<file path="config.mk">
export PLATFORM = ihp-sg13g2
export DESIGN_NAME = audio_i2s_rx
export DESIGN_NICKNAME = d
export VERILOG_FILES = /design/src/rtl/audio_i2s_pkg.sv /design/src/rtl/audio_i2s_fifo.sv /design/src/rtl/audio_i2s_rx.sv
export SDC_FILE = /design/constraint.sdc
export NUM_CORES = 1
export LEC_CHECK = 0
export BUFFER_PORTS_ARGS = -buffer_cell sg13g2_buf_2
export CAP_MARGIN = 20
export CORE_ASPECT_RATIO = 0.9
export CORE_MARGIN = 35
export CORE_UTILIZATION = 39
export DETAILED_ROUTE_END_ITERATION = 7
export GPL_TIMING_DRIVEN = 0
export SKIP_CTS_REPAIR_TIMING = 1
export SKIP_LAST_GASP = 1
export SYNTH_ARGS = -nofsm -noshare
export SYNTH_HDL_FRONTEND = slang
export SYNTH_HIERARCHICAL = 1
export SYNTH_SLANG_ARGS = --single-unit
export TNS_END_PERCENT = 100
</file>
<file path="constraint.sdc">
create_clock -name clk -period 2.59 [get_ports clk]
set_input_delay 0.259 -clock clk [delete_from_list [all_inputs] [get_ports clk]]
set_output_delay 0.259 -clock clk [all_outputs]
set_load 0.05 [all_outputs]
</file>
<file path="src/rtl/audio_i2s_pkg.sv">
// Shared types and default constants for the WM8731 I2S ADC receiver.
// Status outputs are only built when AUDIO_I2S_RX_STATUS_EN is defined.
package audio_i2s_pkg;

    localparam int AUDIO_DATA_W      = 24;
    localparam int AUDIO_FIFO_DEPTH  = 8;
    localparam int AUDIO_SYNC_STAGES = 2;

    typedef enum logic [1:0] {
        IDLE,
        SHIFT,
        DONE,
        WAIT
    } rx_state_t;

    typedef struct packed {
        logic [AUDIO_DATA_W-1:0] left;
        logic [AUDIO_DATA_W-1:0] right;
    } audio_frame_t;

endpackage

</file>
<file path="src/rtl/audio_i2s_fifo.sv">
// First-word-fall-through frame FIFO; a push into a full FIFO is accepted
// only when a pop happens in the same cycle. Memory is left unreset.
module audio_i2s_fifo
    import audio_i2s_pkg::*;
#(
    parameter int DEPTH = AUDIO_FIFO_DEPTH
) (
    input  logic         clk,
    input  logic         reset,
    input  logic         push,
    input  audio_frame_t wr_data,
    input  logic         pop,
    output audio_frame_t rd_data,
    output logic         full,
    output logic         empty
);

    localparam int AW = $clog2(DEPTH);

    audio_frame_t   mem [DEPTH];
    logic [AW-1:0]  wr_ptr;
    logic [AW-1:0]  rd_ptr;
    logic [AW:0]    count;
    logic           wr_en;
    logic           rd_en;

    assign full    = (count == (AW+1)'(DEPTH));
    assign empty   = (count == '0);
    assign rd_en   = pop && !empty;
    assign wr_en   = push && (!full || rd_en);
    assign rd_data = mem[rd_ptr];

    always_ff @(posedge clk) begin
        if (wr_en)
            mem[wr_ptr] <= wr_data;
    end

    always_ff @(posedge clk) begin
        if (reset) begin
            wr_ptr <= '0;
            rd_ptr <= '0;
            count  <= '0;
        end else begin
            if (wr_en)
                wr_ptr <= wr_ptr + 1'b1;
            if (rd_en)
                rd_ptr <= rd_ptr + 1'b1;
            case ({wr_en, rd_en})
                2'b10:   count <= count + 1'b1;
                2'b01:   count <= count - 1'b1;
                default: count <= count;
            endcase
        end
    end

endmodule

</file>
<file path="src/rtl/audio_i2s_rx.sv">
// I2S ADC receiver: synchronizes codec pins, deserializes stereo frames, queues them.
// Define AUDIO_I2S_RX_STATUS_EN to build the overflow flag and drop counter.
module audio_i2s_rx
    import audio_i2s_pkg::*;
#(
    parameter int DATA_W      = AUDIO_DATA_W,
    parameter int FIFO_DEPTH  = AUDIO_FIFO_DEPTH,
    parameter int SYNC_STAGES = AUDIO_SYNC_STAGES
) (
    input  logic              clk,
    input  logic              reset,
    input  logic              bclk,
    input  logic              adclrck,
    input  logic              adcdat,
    input  logic              enable,
    output logic [DATA_W-1:0] st_left_data,
    output logic [DATA_W-1:0] st_right_data,
    output logic              st_valid,
    input  logic              st_ready,
    input  logic              clear_status,
    output logic              overflow,
    output logic [15:0]       drop_count
);

    localparam int CNT_W = $clog2(DATA_W);

    logic [SYNC_STAGES-1:0] bclk_sync, lrck_sync, dat_sync;
    logic                   bclk_prev, strobe, lrck_s, dat_s, lrck_last;
    logic                   lr_change;

    rx_state_t              state, state_nx;
    logic [CNT_W-1:0]       bit_cnt;
    logic [DATA_W-1:0]      shreg, left_hold;
    logic                   chan, left_valid;
    logic                   start, shift_en, abort, done;

    logic                   push, pop, fifo_full, fifo_empty;
    logic                   drop_full, drop_inc;
    audio_frame_t           head;

    // Strobe is registered together with the lrck/data samples it qualifies.
    always_ff @(posedge clk) begin
        if (reset) begin
            bclk_sync <= '0;
            lrck_sync <= '0;
            dat_sync  <= '0;
            bclk_prev <= 1'b0;
            strobe    <= 1'b0;
            lrck_s    <= 1'b0;
            dat_s     <= 1'b0;
            lrck_last <= 1'b0;
        end else begin
            bclk_sync <= {bclk_sync[SYNC_STAGES-2:0], bclk};
            lrck_sync <= {lrck_sync[SYNC_STAGES-2:0], adclrck};
            dat_sync  <= {dat_sync[SYNC_STAGES-2:0], adcdat};
            bclk_prev <= bclk_sync[SYNC_STAGES-1];
            strobe    <= bclk_sync[SYNC_STAGES-1] & ~bclk_prev;
            lrck_s    <= lrck_sync[SYNC_STAGES-1];
            dat_s     <= dat_sync[SYNC_STAGES-1];
            if (strobe)
                lrck_last <= lrck_s;
        end
    end

    assign lr_change = strobe && (lrck_s != lrck_last);

    always_ff @(posedge clk) begin
        if (reset)
            state <= IDLE;
        else
            state <= state_nx;
    end

    always_comb begin
        state_nx = state;
        start    = 1'b0;
        shift_en = 1'b0;
        abort    = 1'b0;
        done     = 1'b0;
        case (state)
            IDLE: begin
                if (lr_change && !lrck_s) begin
                    state_nx = SHIFT;
                    start    = 1'b1;
                end
            end
            SHIFT: begin
                if (lr_change) begin
                    abort = 1'b1;
                    start = 1'b1;
                end else if (strobe) begin
                    shift_en = 1'b1;
                    if (bit_cnt == CNT_W'(DATA_W-1))
                        state_nx = DONE;
                end
            end
            DONE: begin
                done     = 1'b1;
                state_nx = WAIT;
            end
            WAIT: begin
                if (lr_change) begin
                    state_nx = SHIFT;
                    start    = 1'b1;
                end
            end
            default: state_nx = IDLE;
        endcase
        if (!enable) begin
            state_nx = IDLE;
            start    = 1'b0;
            shift_en = 1'b0;
            abort    = 1'b0;
            done     = 1'b0;
        end
    end

    // The change strobe itself is the I2S delay bit, so it only restarts the count.
    always_ff @(posedge clk) begin
        if (reset) begin
            bit_cnt    <= '0;
            chan       <= 1'b0;
            shreg      <= '0;
            left_hold  <= '0;
            left_valid <= 1'b0;
        end else begin
            if (start) begin
                bit_cnt <= '0;
                chan    <= lrck_s;
            end else if (shift_en) begin
                bit_cnt <= bit_cnt + 1'b1;
                shreg   <= {shreg[DATA_W-2:0], dat_s};
            end
            if (!enable || abort)
                left_valid <= 1'b0;
            else if (done && !chan) begin
                left_hold  <= shreg;
                left_valid <= 1'b1;
            end else if (done && chan)
                left_valid <= 1'b0;
        end
    end

    assign push      = done && chan && left_valid;
    assign pop       = st_valid && st_ready;
    assign drop_full = push && fifo_full && !pop;
    assign drop_inc  = abort || drop_full;

    audio_i2s_fifo #(.DEPTH(FIFO_DEPTH)) u_fifo (
        .clk     (clk),
        .reset   (reset),
        .push    (push),
        .wr_data ('{left: left_hold, right: shreg}),
        .pop     (pop),
        .rd_data (head),
        .full    (fifo_full),
        .empty   (fifo_empty)
    );

    assign st_valid      = !fifo_empty;
    assign st_left_data  = st_valid ? head.left  : '0;
    assign st_right_data = st_valid ? head.right : '0;

`ifdef AUDIO_I2S_RX_STATUS_EN
    // Clear wins over a same-cycle increment.
    always_ff @(posedge clk) begin
        if (reset || clear_status) begin
            overflow   <= 1'b0;
            drop_count <= '0;
        end else begin
            if (drop_full)
                overflow <= 1'b1;
            if (drop_inc && drop_count != 16'hFFFF)
                drop_count <= drop_count + 1'b1;
        end
    end
`else
    logic unused_status;
    assign unused_status = ^{clear_status, drop_inc, drop_full};
    assign overflow      = 1'b0;
    assign drop_count    = '0;
`endif

endmodule

</file>
======== After elaboration in Yosys (flattened, before gate mapping) ========
Memories as Yosys holds them, arrays and structs flattened. A register that Yosys moved wholly into a read port is not among the register bits.
Cells that the tools add are included.
storage, ports and cells
  register bits ........................... 78
  memory bits (writable) .................. 384
  memories kept ........................... 1
  logic and storage cells ................. 94
memories
  memory      words  width  rd ports  clocked after Yosys merged registers in  wr ports  line                  text
  u_fifo.mem  8      48     1         1                                        1         audio_i2s_fifo.sv:20  audio_frame_t mem [DEPTH];
cells by class
  add/subtract/negate cells ............... 5
  equal/unequal tests ..................... 13
  bitwise gates (word level) .............. 5
  reduce and logical (&&, ||, !) cells .... 26
  muxes and demuxes ....................... 27
operators by type and width
  kind                   number
  $mux W24               2
  $mux W1                15
  $mux W2                5
  $ne A2 B2 Y1 const B   5
  $logic_and A1 B1 Y1    8
  $pmux W2 S4            1
  $pmux W4 S2            1
  $reduce_or A2 Y1       4
  $add A3 B1 Y3 const B  2
  $eq A2 B2 Y1 const B   3
  $mux W3                2
  $add A5 B1 Y5 const B  1
  $eq A5 B5 Y1 const B   1
  $logic_not A1 Y1       5
  $reduce_and A5 Y1      1
  $add A4 B1 Y4 const B  1
  $eq A2 B1 Y1 const B   2
  $eq A4 B4 Y1 const B   1
  $logic_not A4 Y1       1
  $not A1 Y1             4
  $reduce_and A2 Y1      2
  $reduce_bool A2 Y1     2
  $sub A4 B1 Y4 const B  1
  $logic_not A2 Y1       1
  4 further kinds        5

======== Depth between registers and ports, before layout ========
Gate-level depths: netlist of run 1.
  depth in word-level cells ............... 8
  depth in mapped cells ................... 14

======== Hierarchy ========
The synthesis of run 1 kept the hierarchy.
by module, submodules not included
  module          area an instance (µm²)  cells each  sequential area each (µm²)  instances
  audio_i2s_fifo  33502.9                 1124        19448.6                     1
  audio_i2s_rx    6098.2                  370         3331.2                      1

======== Least setup slack after synthesis of run 1 ========
Ideal clock, no wire load.
  path kind ............................... flip-flop to flip-flop
  start ................................... register u_fifo.count[1]
  end ..................................... memory u_fifo/mem[1][27] in the netlist's numbering
  path buffers ............................ 8
  library setup time ...................... 0.122 ns
  stages on the path, launching flop included .. 15
  path slack .............................. 0.721 ns
  data arrival time ....................... 1.747 ns
  cells stage by stage .................... dfrbpq_1 -> buf_16 -> nor4_1 -> buf_1 -> buf_1 -> nor2b_1 -> buf_4 -> nand2b_2 -> o21ai_1 -> buf_4 -> or3_2 -> buf_8 -> buf_16 -> buf_16 -> mux2_1
on the way
  cells in the longest elaborated chain, start to end .. 8
  elaborated cells between the ends (all ways) .. 10
RTL lines
  element                        line                  text
  start: declaration             audio_i2s_fifo.sv:23  logic [AW:0] count;
  start signal: assignment       audio_i2s_fifo.sv:49  2'b10: count <= count + 1'b1;
  start signal: assignment       audio_i2s_fifo.sv:50  2'b01: count <= count - 1'b1;
  start signal: assignment       audio_i2s_fifo.sv:51  default: count <= count;
  $logic_not A4 Y1               audio_i2s_fifo.sv:28  assign empty = (count == '0);
  named net fifo_empty           audio_i2s_rx.sv:37    logic push, pop, fifo_full, fifo_empty;
  $logic_not A1 Y1               audio_i2s_rx.sv:160   assign st_valid = !fifo_empty;
  $logic_and A1 B1 Y1            audio_i2s_rx.sv:145   assign pop = st_valid && st_ready;
  named net pop                  audio_i2s_rx.sv:37
  $logic_and A1 B1 Y1            audio_i2s_fifo.sv:29  assign rd_en = pop && !empty;
  $logic_or A1 B1 Y1             audio_i2s_fifo.sv:30  assign wr_en = push && (!full || rd_en);
  $logic_and A1 B1 Y1            audio_i2s_fifo.sv:30
  $mux W1                        audio_i2s_fifo.sv:34  if (wr_en)
  $mux W1 (implied by the code)  audio_i2s_fifo.sv:35  mem[wr_ptr] <= wr_data;
  end: declaration               audio_i2s_fifo.sv:20
The timed path passes the listed nets, and every way through them passes these cells.

==> metrics.txt, run 1 <==
# TYPE chip_impl_metric gauge
chip_impl_metric{name="power_per_cell_area",unit="nW/um2"} 346.9
chip_impl_metric{name="start_util",unit="%"} 39.51
chip_impl_metric{name="post_route_cells_drive_above_1_share",unit="%"} 14.47
chip_impl_metric{name="port_buffers",unit=""} 54
chip_impl_metric{name="grt_first_pass_wirelength",unit="mm"} 113.2
chip_impl_metric{name="numCtsBuffers",unit=""} 76
chip_impl_metric{name="cp.required",unit="ns"} 2.33
chip_impl_info{name="critical_path.endpoint_type",value="output port"} 1
chip_impl_metric{name="io-pin-count",unit=""} 74
chip_impl_metric{name="antennaDiodeCount",unit=""} 0
chip_impl_info{name="start_kind",value="register"} 1
chip_impl_metric{name="worstMarginPinSlew",unit="ns"} 0.4976
chip_impl_metric{name="die_w",unit="um"} 405.8
chip_impl_metric{name="worst_r2r_path_depth",unit=""} 17
chip_impl_metric{name="period_share",unit="%"} 93.69
chip_impl_metric{name="max_cap_viol_count",unit=""} 0
chip_impl_info{name="path_class",value="reg2out"} 1
chip_impl_metric{name="detail-route-antenna-nets",unit=""} 0
chip_impl_info{name="min_path_type",value="in2reg"} 1
chip_impl_metric{name="gpl.final_weighted_congestion",unit=""} 0.4710
chip_impl_metric{name="whs_path_depth",unit=""} 2
chip_impl_metric{name="layout.core_utilization",unit="%"} 48.04
chip_impl_info{name="run_status",value="finished, violations left"} 1
chip_impl_info{name="rsz0062_at_grt",value="false"} 1
chip_impl_metric{name="grt_start_max_net_pins",unit=""} 17
chip_impl_metric{name="drt_first_iter_violations",unit=""} 413
chip_impl_metric{name="critical_path.max_fanout",unit=""} 8
chip_impl_metric{name="slew_viol_final",unit=""} 0
chip_impl_metric{name="drt_pass1_iterations",unit=""} 6
chip_impl_metric{name="layoutNonFillerInstCount",unit=""} 2198
chip_impl_info{name="clk_root_buffer_cell",value="sg13g2_buf_16"} 1
chip_impl_info{name="tritoncts",value="built"} 1
chip_impl_info{name="timing.rr.end",value="u_fifo/mem[3][43]"} 1
chip_impl_metric{name="grt_antenna_before_repair",unit=""} 0
chip_impl_metric{name="slew_headroom",unit="%"} 80.15
chip_impl_metric{name="yosys_warnings",unit=""} 4
chip_impl_metric{name="hold_viol_final",unit=""} 0
chip_impl_info{name="failed_checks",value="fanout limit"} 1
chip_impl_metric{name="syn_to_final_growth",unit="%"} 21.58
chip_impl_metric{name="rows",unit=""} 79
chip_impl_info{name="holdCritStartpoint",value="adclrck"} 1
chip_impl_metric{name="final_critical_path_setup_slack",unit="ns"} 0.1634
chip_impl_metric{name="die-height",unit="um"} 372.3
chip_impl_metric{name="dpl.hpwl",unit="mm"} 57.73
chip_impl_metric{name="clk_transition_reported_paths",unit="ns"} 0.02
chip_impl_metric{name="p_leak",unit="nW"} 3597
chip_impl_metric{name="period_minus_slack",unit="ns"} 2.427
chip_impl_metric{name="dpl.cell_count",unit=""} 2112
chip_impl_metric{name="fanout_violations",unit=""} 1
chip_impl_metric{name="fmax",unit="MHz"} 412.1
chip_impl_metric{name="placed_inst_area",unit="um2"} 44180
chip_impl_metric{name="nWellTaps",unit=""} 0
chip_impl_metric{name="tritoncts_sinks",unit=""} 465
chip_impl_metric{name="global_route.overflow_total",unit=""} 0
chip_impl_metric{name="clock-skew-final",unit="ns"} 0.009780
chip_impl_info{name="hold-path-endpoint",value="lrck_sync[0]"} 1
chip_impl_metric{name="ctsLongestPathBuffers",unit=""} 3
chip_impl_metric{name="routed_wl",unit="mm"} 77.14
chip_impl_metric{name="layout.nets",unit=""} 2201
chip_impl_metric{name="gate_count_post_synth",unit=""} 1493
chip_impl_metric{name="routedWlPerCell",unit="um"} 35.10
chip_impl_metric{name="clkLatencyLatePin",unit="ns"} 0.32
chip_impl_metric{name="final_design_area_no_fill",unit="um2"} 48130
chip_impl_metric{name="die_area",unit="um2"} 151100
chip_impl_metric{name="setup-tns-final",unit="ns"} 0
chip_impl_metric{name="detail_route.drc_violations",unit=""} 0
chip_impl_metric{name="r2r_setup_slack",unit="ns"} 0.19
chip_impl_metric{name="dpl_worst_slack",unit="ns"} -1.330
chip_impl_metric{name="peakVddDrop",unit="uV"} 25550
chip_impl_metric{name="routed-via-count",unit=""} 12624
chip_impl_metric{name="cts_htree_levels",unit=""} 4
chip_impl_metric{name="grt_pass1_vias",unit=""} 13980
chip_impl_metric{name="viasPerCell",unit=""} 5.743
chip_impl_info{name="worstReg2RegStart",value="u_fifo/count[2]"} 1
chip_impl_metric{name="synthesis.area",unit="um2"} 39590
chip_impl_metric{name="synth_area_per_cell",unit="um2"} 26.52
chip_impl_metric{name="grt_usage",unit="%"} 6.595
chip_impl_metric{name="placeableCoreArea",unit="um2"} 100200
chip_impl_metric{name="setup_viol_count_final",unit=""} 0
chip_impl_metric{name="arrival",unit="ns"} 2.17
report_power, final:
| group | internal [W] | switching (W) |
|---|---|---|
| registers | 0.00974 | 0.00000125 |
| logic | 0.0000139 | 0.000126 |
| clock network | 0.00460 | 0.00222 |
| total | 0.0143 | 0.00235 |
routing by layer:
metal	track usage (%)	vias up	wire length, um
Metal4	0.03859	2	533
Metal1	-	6694	-
Metal2	14.81	5842	39360
Metal3	11.79	86	37200
Metal5	0	-	57
critical path, stage by stage (launching register included):
cell             delay (ns)
sg13g2_dfrbpq_1        0.17
sg13g2_buf_2           0.15
sg13g2_buf_2           0.18
sg13g2_buf_4           0.21
sg13g2_buf_2           0.18
sg13g2_buf_2           0.27
sg13g2_mux4_1          0.22
sg13g2_mux2_1          0.09
sg13g2_nor2b_1         0.17
sg13g2_buf_2           0.20
sequential cells by signal, indices dropped and copies added (netlist names), named ones only:
name / flops
lrck_last: 1
dat_sync: 2
u_fifo/count: 4
dat_s: 1
u_fifo/wr_ptr: 3
lrck_sync: 2
bclk_sync: 2
chan: 1
bclk_prev: 1
left_valid: 1
strobe: 1
lrck_s: 1
bit_cnt: 5
u_fifo/rd_ptr: 3
shreg: 24
u_fifo/mem: 384
state: 2
left_hold: 24
cells in the final DEF (no fill, tap or decap), types with 21 or more instances in the layout:
| master | instances |
|---|---|
| sg13g2_tiehi | 465 |
| sg13g2_nand2_1 | 84 |
| sg13g2_buf_4 | 23 |
| sg13g2_buf_8 | 29 |
| sg13g2_buf_1 | 150 |
| sg13g2_a21oi_1 | 39 |
| sg13g2_mux2_1 | 416 |
| sg13g2_buf_2 | 103 |
| sg13g2_mux4_1 | 96 |
| sg13g2_dfrbpq_1 | 465 |
| sg13g2_nand2_2 | 21 |
| sg13g2_buf_16 | 92 |
| sg13g2_nor2b_1 | 64 |
how the worst max path moves through the flow:
stage                                from                end  slack, ns  cells past startpoint
final                            register    st_left_data[6]       0.16                      9
after global routing      u_fifo/count[2]  u_fifo/mem[5][31]     0.0004                     17
after CTS                 u_fifo/count[2]  u_fifo/mem[1][39]      -1.34                     18
after detailed placement  u_fifo/count[2]  u_fifo/mem[1][35]      -1.33                     18
after global placement    u_fifo/count[1]  u_fifo/mem[1][39]      -0.16                     14
after floorplan           u_fifo/count[1]  u_fifo/mem[1][27]       0.72                     14
cell type report:
cell class / instances / area, um2
tie: 482 / 3498
clock buffer: 82 / 3720
timing repair buffer: 146 / 1335
sequential: 465 / 22780
clock inverter: 1 / 5.443
fill: 5384 / 52060
inverter: 11 / 61.69
multi-input combinational: 842 / 14570
buffer: 169 / 2159
stage by stage:
step	total power (W)	hold slack, ns
final	0.01670	0.08650
after floorplan	0.009927	0.2144
after global routing	0.01704	0.02906
after detailed placement	0.009941	0.2279
after CTS	0.01675	0.03909
after global placement	0.009937	0.2184
(Power assumes the default switching activity.)
==> run 2, diff against run 1 <==
--- a/config.mk
+++ b/config.mk
@@ -7,11 +7,14 @@
 export LEC_CHECK = 0
 export BUFFER_PORTS_ARGS = -buffer_cell sg13g2_buf_2
 export CAP_MARGIN = 20
+export CELL_PAD_IN_SITES_DETAIL_PLACEMENT = 1
+export CELL_PAD_IN_SITES_GLOBAL_PLACEMENT = 1
 export CORE_ASPECT_RATIO = 0.9
 export CORE_MARGIN = 35
 export CORE_UTILIZATION = 39
 export DETAILED_ROUTE_END_ITERATION = 7
 export GPL_TIMING_DRIVEN = 0
+export PLACE_DENSITY_LB_ADDON = 0.1
 export SKIP_CTS_REPAIR_TIMING = 1
 export SKIP_LAST_GASP = 1
 export SYNTH_ARGS = -nofsm -noshare
==> constraint.sdc (replaced) <==
create_clock -name clk -period 2.59 [get_ports clk]
set_input_delay 0.259 -clock clk [delete_from_list [all_inputs] [get_ports clk]]
set_output_delay 0.259 -clock clk [all_outputs]
set_load 0.02 [all_outputs]
==> metrics.txt, run 2 (synthesis results as in run 1) <==
# TYPE chip_impl_metric gauge
chip_impl_info{name="run_status",value="finished, violations left"} 1
chip_impl_info{name="failed_checks",value="fanout limit"} 1
chip_impl_metric{name="placeableCoreArea",unit="um2"} 100200
chip_impl_metric{name="r2r_setup_slack",unit="ns"} 0.18
chip_impl_metric{name="global_route.overflow_total",unit=""} 0
chip_impl_metric{name="hold_viol_final",unit=""} 0
chip_impl_metric{name="ctsLongestPathBuffers",unit=""} 3
chip_impl_metric{name="peakVddDrop",unit="uV"} 18970
chip_impl_metric{name="arrival",unit="ns"} 2.63
chip_impl_metric{name="critical_path.max_fanout",unit=""} 8
chip_impl_metric{name="clkLatencyLatePin",unit="ns"} 0.33
chip_impl_metric{name="routed_wl",unit="mm"} 82.14
chip_impl_metric{name="die_area",unit="um2"} 151100
chip_impl_metric{name="dpl.cell_count",unit=""} 2112
chip_impl_metric{name="cts_htree_levels",unit=""} 4
chip_impl_metric{name="grt_pass1_vias",unit=""} 14420
chip_impl_metric{name="largest_register_ff_count",unit=""} 384
chip_impl_metric{name="filler_cell_count",unit=""} 5996
chip_impl_info{name="layout.cells.most_common_list",value="sg13g2_tiehi (465), sg13g2_dfrbpq_1 (464), sg13g2_mux2_1 (416)"} 1
chip_impl_info{name="start_kind",value="register"} 1
chip_impl_metric{name="clock-skew-final",unit="ns"} 0.007436
chip_impl_info{name="path_class",value="reg2reg"} 1
chip_impl_metric{name="nWellTaps",unit=""} 0
chip_impl_info{name="layout_top_registers",value="u_fifo/mem (384), left_hold (24), shreg (24)"} 1
chip_impl_info{name="clk_root_buffer_cell",value="sg13g2_buf_16"} 1
chip_impl_metric{name="layout.nets",unit=""} 2207
chip_impl_info{name="worst_path_most_repeated_cell",value="sg13g2_buf_8"} 1
chip_impl_metric{name="port_buffers",unit=""} 54
chip_impl_metric{name="io-pin-count",unit=""} 74
chip_impl_metric{name="rows",unit=""} 79
chip_impl_metric{name="clk_transition_reported_paths",unit="ns"} 0.03
chip_impl_metric{name="grt_first_pass_wirelength",unit="mm"} 119.3
chip_impl_metric{name="power_per_cell_area",unit="nW/um2"} 346.6
chip_impl_metric{name="setup_viol_count_final",unit=""} 0
chip_impl_metric{name="fmax",unit="MHz"} 414.4
chip_impl_metric{name="cp.required",unit="ns"} 2.80
chip_impl_metric{name="dpl.hpwl",unit="mm"} 61.86
chip_impl_metric{name="antennaDiodeCount",unit=""} 0
chip_impl_metric{name="period_share",unit="%"} 93.17
chip_impl_info{name="layout.cells.most_common",value="sg13g2_tiehi"} 1
chip_impl_metric{name="numCtsBuffers",unit=""} 76
chip_impl_metric{name="die_w",unit="um"} 405.8
chip_impl_metric{name="routed-via-count",unit=""} 12616
chip_impl_metric{name="period_minus_slack",unit="ns"} 2.413
chip_impl_info{name="max_flop_register",value="u_fifo/mem"} 1
chip_impl_metric{name="start_util",unit="%"} 39.51
chip_impl_metric{name="drt_first_iter_violations",unit=""} 426
chip_impl_metric{name="fanout_violations",unit=""} 1
chip_impl_info{name="min_path_type",value="in2reg"} 1
chip_impl_metric{name="grt_start_max_net_pins",unit=""} 17
chip_impl_metric{name="multi_input_comb_area",unit="um2"} 14570
chip_impl_metric{name="slowest_delay",unit="ns"} 0.21
chip_impl_metric{name="detail-route-antenna-nets",unit=""} 0
chip_impl_metric{name="routedWlPerCell",unit="um"} 37.27
chip_impl_metric{name="syn_to_final_growth",unit="%"} 22.03
chip_impl_metric{name="grt_antenna_before_repair",unit=""} 0
chip_impl_metric{name="drt_pass1_iterations",unit=""} 4
chip_impl_metric{name="die-height",unit="um"} 372.3
chip_impl_metric{name="slew_headroom",unit="%"} 80.30
chip_impl_metric{name="gpl.final_weighted_congestion",unit=""} 0.4709
chip_impl_info{name="critPathSlowestCell",value="sg13g2_dfrbpq_1"} 1
chip_impl_metric{name="worstMarginPinSlew",unit="ns"} 0.4939
chip_impl_info{name="critical_path.endpoint_type",value="register"} 1
chip_impl_metric{name="detail_route.drc_violations",unit=""} 0
chip_impl_metric{name="max_cap_viol_count",unit=""} 0
chip_impl_metric{name="layoutNonFillerInstCount",unit=""} 2204
chip_impl_metric{name="p_leak",unit="nW"} 3418
chip_impl_metric{name="post_route_cells_drive_above_1_share",unit="%"} 15.06
chip_impl_metric{name="p_total",unit="W"} 0.01674
chip_impl_metric{name="grt_usage",unit="%"} 7.055
chip_impl_metric{name="seq_area",unit="um2"} 22780
chip_impl_info{name="tritoncts",value="built"} 1
chip_impl_metric{name="tritoncts_sinks",unit=""} 465
chip_impl_metric{name="layout.core_utilization",unit="%"} 48.22
chip_impl_info{name="cp_cell_sequence",value="buf_16 > buf_2 > nor4_2 > buf_2 > buf_8 > buf_8 > buf_8 > nor2b_1 > buf_4 > nand2b_2 > o21ai_1 > buf_4 > nor3_2 > buf_8 > buf_8 > buf_4 > buf_8 > buf_4 > mux2_1"} 1
chip_impl_metric{name="slew_viol_final",unit=""} 0
chip_impl_metric{name="viasPerCell",unit=""} 5.724
[run 2: power by group]
| group | switching, W | internal [W] |
|---|---|---|
| clock | 0.00228 | 0.00460 |
| combinational | 0.000113 | 0.0000147 |
| sequential | 0.00000130 | 0.00974 |
| total | 0.00239 | 0.0143 |
[run 2: layout make-up]
type | count | area share, %
multi-input cells | 842 | 30.17
repair buffers | 150 | 3.053
inverters | 11 | 0.1277
clock inverters | 1 | 0.01127
plain buffers | 171 | 4.544
clock buffers | 82 | 7.699
flip-flops and latches | 465 | 47.16
tie cells | 482 | 7.241
[run 2: routing by layer]
layer / global-route usage, % / wire [um] / vias up
Metal2: 15.99 / 42040 / 5853
Metal5: 0 / 0 / -
Metal1: - / - / 6717
Metal3: 12.53 / 39630 / 46
Metal4: 0 / 467 / 0
[run 2: worst max-delay path: cells and delay by family, from the launching register on]
family / cells / cell delay (ns)
buffers and inverters: 13 / 1.45
AOI/OAI and AO/OA: 1 / 0.08
and+or+nand+nor: 4 / 0.36
DFF: 1 / 0.21
muxes: 1 / 0.18
[run 2: final timing paths]
check / start / to / cells past startpoint
min reg2reg: bclk_prev / strobe / 1
max reg2reg: u_fifo/count[2] / u_fifo/mem[5][46] / 19
min: bclk / bclk_sync[0] / 2
max: u_fifo/count[2] / u_fifo/mem[5][46] / 19
[run 2: metrics by stage]
| step | instance area, um2 | setup TNS (ns) | worst slack [ns] | hold slack, ns |
|---|---|---|---|---|
| 4_1_cts | 47910 | -423.05 | -1.571 | 0.007599 |
| 2_1_floorplan | 43070 | 0 | 0.7215 | 0.2144 |
| 5_1_grt | 48310 | -0.2017 | -0.02165 | 0.005731 |
| 3_3_place_gp | 43560 | -66.64 | -0.3036 | 0.2187 |
| 3_5_place_dp | 44180 | -392.35 | -1.534 | 0.2203 |
| 6_report | 48310 | 0 | 0.1770 | 0.08384 |
==> run 3, diff against run 2 <==
--- a/config.mk
+++ b/config.mk
@@ -11,10 +11,11 @@
 export CELL_PAD_IN_SITES_GLOBAL_PLACEMENT = 1
 export CORE_ASPECT_RATIO = 0.9
 export CORE_MARGIN = 35
-export CORE_UTILIZATION = 39
+export CORE_UTILIZATION = 53
 export DETAILED_ROUTE_END_ITERATION = 7
 export GPL_TIMING_DRIVEN = 0
 export PLACE_DENSITY_LB_ADDON = 0.1
+export RECOVER_POWER = 100
 export SKIP_CTS_REPAIR_TIMING = 1
 export SKIP_LAST_GASP = 1
 export SYNTH_ARGS = -nofsm -noshare
==> metrics.txt, run 3 (synthesis results as in run 1) <==
# TYPE chip_impl_metric gauge
chip_impl_metric{name="routed_wl",unit="mm"} 78.22
chip_impl_metric{name="ctsLongestPathBuffers",unit=""} 3
chip_impl_metric{name="global_route.overflow_total",unit=""} 0
chip_impl_metric{name="placeableCoreArea",unit="um2"} 72940
chip_impl_info{name="critical_path.endpoint_type",value="register"} 1
chip_impl_metric{name="io-pin-count",unit=""} 74
chip_impl_info{name="max_flop_register",value="u_fifo/mem"} 1
chip_impl_info{name="path_class",value="reg2reg"} 1
chip_impl_metric{name="filler_cell_count",unit=""} 3864
chip_impl_metric{name="antennaDiodeCount",unit=""} 0
chip_impl_info{name="start_kind",value="register"} 1
chip_impl_metric{name="largest_register_ff_count",unit=""} 384
chip_impl_metric{name="die_area",unit="um2"} 117900
chip_impl_metric{name="detail-route-antenna-nets",unit=""} 0
chip_impl_metric{name="net-switching-power",unit="W"} 0.002358
chip_impl_metric{name="layout.core_utilization",unit="%"} 65.89
chip_impl_metric{name="period_share",unit="%"} 94.97
chip_impl_metric{name="drt_first_iter_violations",unit=""} 512
chip_impl_info{name="min_path_type",value="in2reg"} 1
chip_impl_metric{name="cts_htree_levels",unit=""} 4
chip_impl_metric{name="grt_pass1_vias",unit=""} 14578
chip_impl_metric{name="dpl.cell_count",unit=""} 2112
chip_impl_metric{name="critical_path.max_fanout",unit=""} 8
chip_impl_metric{name="clock-skew-final",unit="ns"} 0.007226
chip_impl_metric{name="setup_viol_count_final",unit=""} 0
chip_impl_metric{name="max_cap_viol_count",unit=""} 0
chip_impl_metric{name="start_util",unit="%"} 54.28
chip_impl_metric{name="p_leak",unit="nW"} 1715
chip_impl_metric{name="fmax",unit="MHz"} 406.5
chip_impl_metric{name="slew_headroom",unit="%"} 71.96
chip_impl_metric{name="power_per_cell_area",unit="nW/um2"} 347.6
chip_impl_metric{name="layoutNonFillerInstCount",unit=""} 2201
chip_impl_metric{name="hold_viol_final",unit=""} 0
chip_impl_metric{name="detail_route.drc_violations",unit=""} 0
chip_impl_metric{name="placed_inst_area",unit="um2"} 44180
chip_impl_info{name="run_status",value="finished, violations left"} 1
chip_impl_metric{name="final_design_area_no_fill",unit="um2"} 48060
chip_impl_metric{name="dpl.hpwl",unit="mm"} 58.79
chip_impl_info{name="clk_root_buffer_cell",value="sg13g2_buf_16"} 1
chip_impl_info{name="layout.cells.most_common_list",value="sg13g2_dfrbpq_1 (465), sg13g2_tiehi (465), sg13g2_mux2_1 (416)"} 1
chip_impl_metric{name="tritoncts_sinks",unit=""} 465
chip_impl_info{name="tritoncts",value="built"} 1
chip_impl_metric{name="fanout_violations",unit=""} 1
chip_impl_metric{name="arrival",unit="ns"} 2.65
chip_impl_metric{name="routed-via-count",unit=""} 12713
chip_impl_metric{name="clkLatencyLatePin",unit="ns"} 0.32
chip_impl_metric{name="routedWlPerCell",unit="um"} 35.54
chip_impl_metric{name="grt_first_pass_wirelength",unit="mm"} 117.0
chip_impl_metric{name="clk_transition_reported_paths",unit="ns"} 0.02
chip_impl_metric{name="slew_viol_final",unit=""} 0
chip_impl_metric{name="post_route_cells_drive_above_1_share",unit="%"} 13.77
chip_impl_metric{name="die_w",unit="um"} 358.1
chip_impl_metric{name="power.share.clock",unit="%"} 40.9
chip_impl_info{name="layout_top_registers",value="u_fifo/mem (384), left_hold (24), shreg (24)"} 1
chip_impl_metric{name="port_buffers",unit=""} 54
chip_impl_metric{name="power_frac_comb",unit="%"} 0.8
chip_impl_metric{name="layout.nets",unit=""} 2204
chip_impl_metric{name="period_minus_slack",unit="ns"} 2.460
chip_impl_metric{name="nWellTaps",unit=""} 0
chip_impl_metric{name="syn_to_final_growth",unit="%"} 21.38
chip_impl_metric{name="power.share.switching",unit="%"} 14.11
chip_impl_metric{name="internal_power_component",unit="W"} 0.01435
chip_impl_metric{name="rows",unit=""} 67
chip_impl_metric{name="viasPerCell",unit=""} 5.776
chip_impl_metric{name="peakVddDrop",unit="uV"} 8810
chip_impl_metric{name="grt_antenna_before_repair",unit=""} 0
chip_impl_metric{name="cp.required",unit="ns"} 2.78
chip_impl_metric{name="seq_power_share",unit="%"} 58.3
chip_impl_metric{name="grt_usage",unit="%"} 8.671
chip_impl_metric{name="worstMarginPinSlew",unit="ns"} 0.7031
chip_impl_metric{name="gpl.final_weighted_congestion",unit=""} 0.4881
chip_impl_metric{name="drt_pass1_iterations",unit=""} 4
chip_impl_metric{name="numCtsBuffers",unit=""} 76
chip_impl_metric{name="die-height",unit="um"} 329.3
chip_impl_info{name="failed_checks",value="fanout limit"} 1
chip_impl_metric{name="grt_start_max_net_pins",unit=""} 17
run 3: metrics by stage:
step	hold WS [ns]	setup slack (ns)	total power (W)	setup TNS (ns)
global route	0.04651	-0.02479	0.01704	-0.4718
floorplan	0.2144	0.7215	0.009913	0
finish	0.09770	0.1302	0.01671	0
global placement	0.2217	0.1796	0.009924	0
detailed placement	0.2273	-0.9208	0.009927	-170.77
CTS	0.05152	-0.9548	0.01673	-181.73
run 3: layout make-up:
class | instances | area (um2) | area share [%]
sequential | 465 | 22780 | 47.40
multi-input combinational | 842 | 14550 | 30.28
clock buffer | 82 | 3720 | 7.740
tie | 482 | 3498 | 7.279
buffer | 171 | 2156 | 4.485
timing repair buffer | 147 | 1285 | 2.673
inverter | 11 | 61.69 | 0.1284
clock inverter | 1 | 5.443 | 0.01133
run 3: final timing paths:
path	from	endpoint	cells past startpoint	slack [ns]
setup reg to reg	u_fifo/count[2]	u_fifo/mem[1][33]	17	0.13
hold / removal	adclrck	lrck_sync[0]	2	0.1
setup / recovery	u_fifo/count[2]	u_fifo/mem[1][33]	17	0.13
hold reg to reg	bclk_prev	strobe	1	0.23
run 3: metal layers:
layer   track usage (%)  part of all wire (%)  vias up  wire length [um]
Metal1                -                     -     6707                 -
Metal2            20.49                    53     5938             41710
Metal3            14.72                    46       68             36180
Metal4                0                  0.42        0               330
Metal5                0                     0        -                 0
run 3: critical path: stages, from the launching register on:
cell and delay [ns]:
sg13g2_dfrbpq_1 0.20, sg13g2_buf_16 0.09, sg13g2_buf_1 0.15, sg13g2_nor4_2 0.24
sg13g2_buf_8 0.15, sg13g2_buf_4 0.13, sg13g2_nor2b_1 0.05, sg13g2_buf_4 0.09
sg13g2_nand2b_2 0.14, sg13g2_o21ai_1 0.12, sg13g2_buf_4 0.15, sg13g2_or3_2 0.10
sg13g2_buf_8 0.08, sg13g2_buf_16 0.07, sg13g2_buf_4 0.16, sg13g2_buf_16 0.11
sg13g2_buf_4 0.13, sg13g2_mux2_1 0.18
run 3: power groups by stage:
stage / Sequential [W] / Combinational, W / Clock [W]
CTS: 0.00974 / 0.000111 / 0.00688
global route: 0.00973 / 0.000152 / 0.00716
floorplan: 0.00982 / 0.0000975 / 0
detailed placement: 0.00982 / 0.000111 / 0
finish: 0.00974 / 0.000129 / 0.00684
global placement: 0.00982 / 0.000107 / 0
